$ cat config.mk
export PLATFORM = asap7
export DESIGN_NAME = sseg_word_display
export DESIGN_NICKNAME = d
export VERILOG_FILES = /design/src/rtl/sseg_word_display.sv
export SDC_FILE = /design/constraint.sdc
export NUM_CORES = 1
export LEC_CHECK = 0
export ABC_AREA = 1
export BUFFER_PORTS_ARGS = -buffer_cell BUFx2_ASAP7_75t_R
export CORE_ASPECT_RATIO = 1.1
export CORE_MARGIN = 0.5
export CORE_UTILIZATION = 60
export CORNER = BC
export DETAILED_ROUTE_END_ITERATION = 12
export PLACE_DENSITY = 0.93
export SLEW_MARGIN = 20
export SYNTH_ARGS = -nofsm -noshare
export SYNTH_HDL_FRONTEND = slang
export SYNTH_SLANG_ARGS = --single-unit
$ cat constraint.sdc
# times in ps, capacitances in fF
create_clock -name clk -period 446 [get_ports clk]
set_input_delay 44.6 -clock clk [delete_from_list [all_inputs] [get_ports clk]]
set_output_delay 44.6 -clock clk [all_outputs]
set_load 2 [all_outputs]
$ cat src/rtl/sseg_word_display.sv
// sseg_word_display: pops 32-bit words from a FWFT buffer and shows each as 8 hex digits
// on a multiplexed common-anode display for a fixed hold time.
module sseg_word_display #(
  parameter int REFRESH_DIV = 100000,
  parameter int HOLD_CYCLES = 100000000
) (
  input  logic        clk,
  input  logic        n_rst,
  input  logic        write_ready,
  input  logic [31:0] writeback,
  output logic        read_en,
  output logic [7:0]  SSEG_AN,
  output logic [7:0]  SSEG_CA,
  output logic        busy
);
  localparam int HW = $clog2(HOLD_CYCLES);
  localparam int RW = $clog2(REFRESH_DIV);
  // full cathode bytes for hex 0..F, digit 0 in the low byte
  localparam logic [127:0] HEX = {8'h8E, 8'h86, 8'hA1, 8'hC6, 8'h83, 8'h88, 8'h90, 8'h80,
                                  8'hF8, 8'h82, 8'h92, 8'h99, 8'hB0, 8'hA4, 8'hF9, 8'hC0};
  typedef enum logic {IDLE, HOLD} state_t;
  state_t          state, state_nx;
  logic [HW-1:0]   hold_cnt, hold_nx;
  logic [RW-1:0]   refresh_cnt;
  logic [2:0]      digit_idx;
  logic [31:0]     disp_word;
  logic            shown;
  logic [3:0]      nib;
  logic            refresh_wrap;
  always_comb begin
    read_en  = n_rst & write_ready & (state == IDLE | (state == HOLD & hold_cnt == '0));
    state_nx = read_en ? HOLD : (state == HOLD && hold_cnt == '0) ? IDLE : state;
    hold_nx  = read_en ? HW'(HOLD_CYCLES - 1) : (state == HOLD && hold_cnt != '0) ? hold_cnt - 1'b1 : hold_cnt;
    nib          = disp_word[{digit_idx, 2'b00} +: 4];
    refresh_wrap = refresh_cnt == RW'(REFRESH_DIV - 1);
  end
  assign busy = state == HOLD;
  always_ff @(posedge clk or negedge n_rst) begin
    if (!n_rst) begin
      state       <= IDLE;
      hold_cnt    <= '0;
      disp_word   <= '0;
      shown       <= 1'b0;
      refresh_cnt <= '0;
      digit_idx   <= '0;
      SSEG_AN     <= 8'hFF;
      SSEG_CA     <= 8'hFF;
    end else begin
      state       <= state_nx;
      hold_cnt    <= hold_nx;
      disp_word   <= read_en ? writeback : disp_word;
      shown       <= shown | read_en;
      refresh_cnt <= refresh_wrap ? '0 : refresh_cnt + 1'b1;
      digit_idx   <= refresh_wrap ? digit_idx + 1'b1 : digit_idx;
      SSEG_AN     <= shown ? ~(8'b1 << digit_idx) : 8'hFF;
      SSEG_CA     <= shown ? HEX[{nib, 3'b000} +: 8] : 8'hFF;
    end
  end
endmodule

==> flow_summary.ini, run 1 <==
[status]
status = completed

[finish]
n_antenna_cell = 0
utilization_pct = 70.2
final_area_um2 = 91.9
area_growth_pct = 13.7
nNetsFinal = 770
drive_above_1_share_pct = 15.7
register_area_um2 = 36.4
multi_input_area_um2 = 38.8
fillCellCount = 596

[detailed_routing]
num_vias = 5191
routed_wirelength_um = 1300
wl_per_cell_um = 1.57
ant_nets = 0
drtIter0Drc = 94
viasPerCell = 6.27
dr.pass1.iters = 4
route.detailed.drc = 0

[placed_design]
place.gp.congestion = 0.518
io_buffers = 51
place_area_um2 = 90.1
dp_hpwl_um = 994

[worst_setup_path]
crit_fanout = 11
worstSetupStartpointType = flip-flop
required_ps = 401
ff2ff_path_depth = 11
rrSetupSlack_ps = 153
critPathKind = reg -> out
end_kind = output pin
rr_endpoint = hold_cnt[14]
arrival_ps = 278
r2r-start = hold_cnt[2]

[clock_tree]
clock_path_buffers = 2
cts_num_sinks = 96
htree_levels = 3
postCtsSetupBuffers = 0
cts_resized = 0
cts_made_buffers = 9
hold_buffers = 0
cts_tree = built
insertion_delay_ps = 50
cts-root-buf = BUFx4
clk_pin_slew_ps = 24

[pwr]
ir_drop_v = 0.00268
power_w = 0.000513
p_leak_nw = 47.5
power_density_nw_per_um2 = 5580

[flow_run]
drv_cap = 0

[logic_synthesis]
ys_ff_latch = 96
synth-async-reset-ratio_pct = 100
synth_common_cells = 105 x NOR2x1, 96 x DFFASRHQNx1, 83 x INVx1, 81 x NAND2x1, 47 x AO21x1
seq_area_frac_synth_pct = 45.0
synth_comb_area_leader = simple AND/OR/NAND/NOR gates
synth_cell_types = 29
synth.most_common_cell = NOR2x1
synth_fa_ha_area_share_pct = 0
yosysWarnings = 1
synthCells = 590
syn_avg_cell_area_um2 = 0.137
synthTopCellsByArea = DFFASRHQNx1 45%, NOR2x1 11%, NAND2x1 8.8%
synth_flop_cell = DFFASRHQNx1
synth-simple-area-share_pct = 29.2
synth_compound_area_share_pct = 16.3
synth-xor-area-share_pct = 2.58
yosysTopAreaCellShare_pct = 45.0
syn_area_um2 = 80.8
yosysTopAreaCell = DFFASRHQNx1

[sta]
min_period_ps = 322
hold_viol_final = 0
finalSetupTns_ps = 0
skew_ps = 4.93
worst-slew-pin-transition_ps = 234
setup_viol_count_final = 0
fmax_mhz = 3100
relSlewSlack_pct = 26.9
slew_viol_final = 0
fin_crit_sh_pct = 72.2
hold_slack_ps = 3.71
rsz0062_at_grt = false

[floorplan]
io_pins = 53
die_y_um = 13.2
fp-row-count = 44
core_um2 = 131
dieWidth_um = 12.1
die_area_um2 = 159
initial_core_util_pct = 61.7

[global_route]
track_usage_pct = 10.6
gr-total-overflow = 0
grt_max_degree = 97
grt_pass1_wl_um = 2230
grt_pass1_vias = 5112

[hold_path]
whs_path_depth = 2
min_from = writeback[3]
hold_path.class = in -> reg
worstHoldEndpoint = disp_word[3]
==> layout by cell type, fill, tap and decap left out, drive strengths merged, types with 4 or more instances in the layout <==
master	instances
AO21	47
XOR2	10
NAND3	10
AND3	14
OAI21	40
AOI21	34
OR4	4
INV	91
NOR2	107
TIEHI	97
BUF	69
NOR3	4
NAND2	88
DFFASRHQN	96
AND2	10
OR2	6
==> how the worst max path moves through the flow <==
stage,start,to,cells after the start
CTS,hold_cnt[2],read_en,7
global route,hold_cnt[2],read_en,8
finish,hold_cnt[2],read_en,8
global placement,hold_cnt[2],hold_cnt[14],11
detailed placement,hold_cnt[2],hold_cnt[14],11
floorplan,hold_cnt[2],read_en,7
==> metal layers <==
| metal | GRT usage (%) | wire, um | vias up |
|---|---|---|---|
| M1 | - | - | 2035 |
| M2 | 22.6 | 428 | 2845 |
| M3 | 23.3 | 725 | 268 |
| M4 | 1.80 | 106 | 43 |
| M5 | 3.42 | 36 | 0 |
| M6 | 0 | 0 | 0 |
| M7 | 0 | 0 | - |
==> worst max-delay path, stage by stage (launching register included) <==
cell,delay (ps)
DFFASRHQNx1,56
NAND2x1,22
NOR2x2,15
NAND2x2,16
NOR2x1,17
NAND2x2,15
AOI21x1,36
BUFx6f,29
BUFx2,19
==> power breakdown <==
group          switching, W  total [W]  internal [W]
combinational     0.0000367  0.0000603     0.0000235
clock              0.000116   0.000185     0.0000694
sequential       0.00000756   0.000267      0.000260
==> flip-flops by register name, indices dropped and copies added, names as in the netlist <==
signal       count
refresh_cnt     17
disp_word       32
hold_cnt        27
shown            1
SSEG_AN          8
busy             1
SSEG_CA          7
digit_idx        3
==> cells by family after synthesis <==
kind of cell,Yosys count
other,1
buffers and inverters,106
and+or+nand+nor,250
xor gates and xnor gates,13
DFF,96
AOI/OAI and AO/OA,124
==> area by class of cell <==
cell class | count | share of cell area [%]
sequential | 96 | 39.6
clock inverter | 5 | 0.508
multi-input combinational | 387 | 42.2
tie | 97 | 4.62
inverter | 86 | 4.14
tap | 88 | 2.79
timing repair buffer | 58 | 4.84
clock buffer | 11 | 1.27
==> stage by stage <==
stage / setup WS, ps / instances
2_1_floorplan: 218 / 686
3_3_place_gp: 166 / 811
3_5_place_dp: 158 / 811
4_1_cts: 120 / 827
5_1_grt: 111 / 828
6_report: 124 / 828
(Power assumes the default switching activity.)
==> inputs of run 2 (changes only) <==
--- a/config.mk
+++ b/config.mk
@@ -5,14 +5,14 @@
 export SDC_FILE = /design/constraint.sdc
 export NUM_CORES = 1
 export LEC_CHECK = 0
-export ABC_AREA = 1
+export ABC_AREA = 0
 export BUFFER_PORTS_ARGS = -buffer_cell BUFx2_ASAP7_75t_R
 export CORE_ASPECT_RATIO = 1.1
 export CORE_MARGIN = 0.5
-export CORE_UTILIZATION = 60
+export CORE_UTILIZATION = 59
 export CORNER = BC
 export DETAILED_ROUTE_END_ITERATION = 12
-export PLACE_DENSITY = 0.93
+export PLACE_DENSITY = 0.92
 export SLEW_MARGIN = 20
 export SYNTH_ARGS = -nofsm -noshare
 export SYNTH_HDL_FRONTEND = slang
==> constraint.sdc (replaced) <==
# times in ps, capacitances in fF
create_clock -name clk -period 320 [get_ports clk]
set_input_delay 32 -clock clk [delete_from_list [all_inputs] [get_ports clk]]
set_output_delay 32 -clock clk [all_outputs]
set_load 2 [all_outputs]
==> flow_summary.ini, run 2 <==
[status]
status = finished, violations left
violations = negative hold slack

[pwr]
ir_drop_v = 0.00670
internal_power_w = 0.000759
switchingPower_w = 0.000329
comb_power_share_pct = 27.1
switching_share_pct = 30.2
power_w = 0.00109
p_leak_nw = 42.6
power_frac_seq_pct = 46.5
power_density_nw_per_um2 = 13000
power_frac_clock_pct = 26.4

[global_route]
grt-busiest-layer = M2
gr-total-overflow = 0
track_usage_pct = 10.5
grt_use_m2_pct = 24.1
use_m4_pct = 1.59
grt.m3_usage_pct = 22.6
grt_pass1_vias = 4272
grt_pass1_wl_um = 1910
grt_max_degree = 98

[hold_path]
hold_path.class = in -> async

[logic_synthesis]
synth.most_common_cell = DFFASRHQNx1
syn_area_um2 = 69.0
synth-async-reset-ratio_pct = 100
syn_avg_cell_area_um2 = 0.158
ys_ff_latch = 96
synthTopCellsByArea = DFFASRHQNx1 53%, AO21x1 6.5%, NOR2x1 4.7%
yosysTopAreaCell = DFFASRHQNx1
synthCells = 436
synth_flop_cell = DFFASRHQNx1
seq_area_frac_synth_pct = 52.7
yosysWarnings = 1
synth_cell_types = 33
synth_common_cells = 96 x DFFASRHQNx1, 51 x AO21x1, 37 x NOR2x1, 33 x AND2x2, 33 x INVx1
yosysTopAreaCellShare_pct = 52.7

[finish]
n_antenna_cell = 0
largest_reg_flops = 32
top_regs = disp_word: 32 flops, hold_cnt: 27 flops, refresh_cnt: 17 flops
layoutNonFillerInstCount = 705
area_growth_pct = 20.8
multi_input_area_um2 = 29.4
register_area_um2 = 36.4
fillCellCount = 530
top_register = disp_word
nNetsFinal = 653
layout.cells.most_common_list = 97 x TIEHIx1, 96 x DFFASRHQNx1, 84 x BUFx2
drive_above_1_share_pct = 30.5
final_common_cell = TIEHIx1

[floorplan]
die_area_um2 = 140
core_um2 = 114
fp-row-count = 41
initial_core_util_pct = 60.8
die_y_um = 12.3
dieWidth_um = 11.3
io_pins = 53

[worst_setup_path]
crit_buf_inv = 2
worstSetupStartpointType = flip-flop
end_kind = output pin
crit_path_max_incr_delay_ps = 49
slowest_stage = DFFASRHQNx1
crit_fanout = 12
critPathKind = reg -> out
cp_cell_sequence = AND4x2, AND5x2, AND5x1, NOR2x1, OR2x6, INVx6, BUFx2
ff2ff_path_depth = 8
arrival_ps = 279
worst-path-stages = 7
required_ps = 288
critPathTopFamily = simple AND/OR/NAND/NOR gates

[detailed_routing]
viasPerCell = 6.48
dr.pass1.iters = 4
routed_wirelength_um = 1150
route.detailed.drc = 0
drtIter0Drc = 170
wl_per_cell_um = 1.63
num_vias = 4571
ant_nets = 0

[clock_tree]
clock_path_buffers = 2
cts_num_sinks = 96
clk_pin_slew_ps = 21
cts-root-buf = BUFx4
cts_tree = built
htree_levels = 3
insertion_delay_ps = 49
cts_made_buffers = 9

[sta]
setup_ws_ps = 8.58
hold_viol_final = 1
skew_ps = 4.13
fin_crit_sh_pct = 97.3
setup_viol_count_final = 0
worst-slew-pin-transition_ps = 217
finalSetupTns_ps = 0
min_period_ps = 311
relSlewSlack_pct = 32.3
rsz0062_at_grt = false
fmax_mhz = 3210
slew_viol_final = 0
hold_slack_ps = -0.180

[placed_design]
place.gp.congestion = 0.564
dp_cells = 654
dp_hpwl_um = 804
dp_slack_ps = 42.3
io_buffers = 51

[flow_run]
drv_cap = 0
==> run 2: cell count changes in the layout (fill, tap and decap cells not counted), sizes merged, moves of 5 or more <==
cell	previous run	this run
NOR2	107	37
NAND2	88	26
INV	91	38
BUF	69	109
AOI21	34	7
OAI21	40	13
AND2	10	33
OR3	2	17
AND4	3	14
NAND3	10	0
AO221	0	7
XOR2	10	17
AO21	47	52
==> run 2: power groups by stage <==
stage	clock network, W	registers, W	logic [W]
after floorplan	0	0.000512	0.000229
after global placement	0	0.000517	0.000273
after detailed placement	0	0.000518	0.000279
after CTS	0.000289	0.000505	0.000294
after global routing	0.000302	0.000509	0.000308
final	0.000287	0.000506	0.000295
==> run 2: path summary, 6_finish.rpt <==
| path | startpoint | end | slack (ps) |
|---|---|---|---|
| worst max-delay path | hold_cnt[2] | read_en | 9 |
| worst min-delay path | n_rst | refresh_cnt[9] | -0.2 |
| worst max register to register | hold_cnt[2] | hold_cnt[6] | 43 |
| worst min register to register | disp_word[10] | disp_word[10] | 38 |
| max in group asynchronous | n_rst | SSEG_CA[2] | 215 |
| min in group clk | writeback[30] | disp_word[30] | 5 |
==> run 2: stage by stage <==
stage               hold WS [ps]  util, %  cell area [um^2]
global placement            37.3     69.3              78.7
floorplan                   6.21        -              73.2
global route                2.05     73.4              83.4
CTS                         4.83     73.2              83.2
finish                    -0.180     73.4              83.4
detailed placement          37.6     69.3              78.7
==> run 2: layout make-up <==
cell class / instances / area share (%)
clock buffer: 13 / 2.01
clock inverter: 3 / 0.315
inverter: 34 / 1.87
multi-input combinational: 283 / 35.2
sequential: 96 / 43.6
tap: 82 / 2.87
tie: 97 / 5.09
timing repair buffer: 96 / 8.88
timing repair inverter: 1 / 0.105
==> run 2: repair_timing <==
item                                    in CTS  in global routing
setup buffers                                1                  0
hold endpoints to repair                    33                  0
endpoints found under the setup margin       1                  1
gates cloned                                 0                  1
gates resized for setup                      2                  3
hold buffers                                33                  0
==> run 2: cell families (layout without fill, tap and decap cells) <==
family / Yosys count / after routing / synth area share (%)
AND/OR/NAND/NOR: 166 / 166 / 22.4
flip-flops: 96 / 96 / 52.7
AO/OA/AOI/OAI: 93 / 93 / 14.4
buffers and inverters: 56 / 147 / 4.84
XOR/XNOR: 23 / 23 / 5.34
adder cells (fa/ha/maj): 1 / 1 / 0.190
other: 1 / 97 / 0.0634
==> run 2: per-layer routing <==
metal | wire (um) | share of wire [%]
M7 | 0 | 0
M6 | 0 | 0
M5 | 33 | 2.9
M4 | 97 | 8.4
M3 | 629 | 55
M2 | 391 | 34
==> inputs of run 3 (changes only) <==
--- a/config.mk
+++ b/config.mk
@@ -13,6 +13,7 @@
 export CORNER = BC
 export DETAILED_ROUTE_END_ITERATION = 12
 export PLACE_DENSITY = 0.92
+export SETUP_SLACK_MARGIN = 40.0
 export SLEW_MARGIN = 20
 export SYNTH_ARGS = -nofsm -noshare
 export SYNTH_HDL_FRONTEND = slang
==> flow_summary.ini, run 3 (synthesis results as in run 2) <==
[floorplan]
initial_core_util_pct = 60.8
fp-row-count = 41
core_um2 = 114
dieWidth_um = 11.3
die_area_um2 = 140
die_y_um = 12.3
io_pins = 53

[detailed_routing]
m3_length_um = 742
wl_m4_um = 119
viasPerCell = 6.68
wl_per_cell_um = 1.77
wl_m2_um = 401
routed_wirelength_um = 1300
num_vias = 4917
drtIter0Drc = 189
route.detailed.drc = 0
dr.pass1.iters = 4
ant_nets = 0

[clock_tree]
insertion_delay_ps = 49
cts_made_buffers = 9
clock_path_buffers = 2
cts_tree = built
clk_pin_slew_ps = 22
cts_num_sinks = 96
htree_levels = 3
cts-root-buf = BUFx4

[global_route]
track_usage_pct = 11.2
grt_max_degree = 98
gr-total-overflow = 0
grt_pass1_wl_um = 2010
grt_pass1_vias = 4469

[sta]
worst-slew-pin-transition_ps = 147
fmax_mhz = 3580
skew_ps = 4.02
setup_viol_count_final = 0
fin_crit_sh_pct = 87.2
rsz0062_at_grt = false
relSlewSlack_pct = 54.0
finalSetupTns_ps = 0
hold_slack_ps = 5.22
min_period_ps = 279
hold_viol_final = 0
slew_viol_final = 0

[finish]
layout.cells.most_common_list = 97 x TIEHIx1, 96 x DFFASRHQNx1, 83 x BUFx2
top_register = disp_word
area_growth_pct = 25.3
drive_above_1_share_pct = 33.9
final_common_cell = TIEHIx1
top_regs = disp_word: 32 flops, hold_cnt: 27 flops, refresh_cnt: 17 flops
nNetsFinal = 684
n_antenna_cell = 0
largest_reg_flops = 32

[worst_setup_path]
rr_endpoint = refresh_cnt[16]
crit_path_max_incr_delay_ps = 47
cp-startpoint = hold_cnt[16]
rrSetupSlack_ps = 46
r2r-start = refresh_cnt[0]
worstSetupStartpointType = flip-flop
cp_common_cell = AND4x1
cp_cell_sequence = AND4x1, AND4x1, AND5x2, NOR2x1, OR2x6, INVx8, BUFx4f
crit_fanout = 7
end_kind = output pin
required_ps = 288
arrival_ps = 247
critPathKind = reg -> out
slowest_stage = DFFASRHQNx1
crit_end = read_en
ff2ff_path_depth = 7

[placed_design]
place.gp.congestion = 0.564
io_buffers = 51
dp_hpwl_um = 804

[pwr]
ir_drop_v = 0.00673
power_density_nw_per_um2 = 12900
p_leak_nw = 46.2

[hold_path]
hold_path.class = in -> reg

[status]
status = completed

[flow_run]
drv_cap = 0
## run 3: changes by cell type in the layout (fill, tap and decap cells not counted), sizes merged
| cell | delta |
|---|---|
| AND5 | +1 |
| BUF | +30 |
## run 3: final cells by class
type	count	area, um^2
flip-flops and latches	96	36.4
multi-input cells	284	29.8
fillers	498	27.1
repair buffers	126	10.1
tie cells	97	4.24
well taps	82	2.39
clock buffers	13	1.68
inverters	34	1.59
clock inverters	3	0.262
repair inverters	1	0.0875
## run 3: where the power goes
group          leakage [nW]  total, W  internal [W]  switching [W]
Combinational          33.5  0.000323      0.000184       0.000138
Clock                  1.57  0.000288      0.000137       0.000152
Sequential             11.2  0.000507      0.000454      0.0000529
Total                  46.2   0.00112      0.000775       0.000343
## run 3: worst max-delay path: cells and delay by family, from the launching register on
| kind | cells | cell delay, ps |
|---|---|---|
| flops | 1 | 47 |
| simple gates | 5 | 126 |
| buf+inv | 2 | 21 |
## run 3: metrics by stage
| step | total power, W | utilization [%] | setup slack [ps] | instance area [um^2] | std cells |
|---|---|---|---|---|---|
| 6_report | 0.00112 | 76.1 | 40.8 | 86.5 | 736 |
| 3_5_place_dp | 0.000797 | 69.3 | 42.3 | 78.7 | 654 |
| 5_1_grt | 0.00115 | 76.1 | 33.8 | 86.5 | 736 |
| 2_1_floorplan | 0.000741 | - | 41.9 | 73.2 | 532 |
| 4_1_cts | 0.00111 | 75.0 | 40.7 | 85.1 | 723 |
| 3_3_place_gp | 0.000790 | 69.3 | 46.5 | 78.7 | 654 |
## run 3: routing by layer
metal	GRT usage, %	vias to the layer above	part of all wire, %
M2	25.1	2690	31
M3	24.7	366	57
M4	1.62	50	9.1
M7	0	-	0
M6	0	0	0
M5	3.71	0	3.1
M1	-	1811	-
## run 3: timing repair
item                       4_1_cts  5_1_grt
pin swaps                        5        3
gates cloned                     2        0
setup endpoints to repair       15        2
hold endpoints to repair        33        0
setup buffers                   18       13
hold buffers                    33        0
resized for setup                9        2
## run 3: worst min path at each step
stage,from,to,cells after the start
global placement,disp_word[10],disp_word[10],1
CTS,writeback[18],disp_word[18],3
global route,writeback[20],disp_word[20],3
detailed placement,disp_word[10],disp_word[10],1
floorplan,n_rst,SSEG_AN[0],0
finish,writeback[30],disp_word[30],3
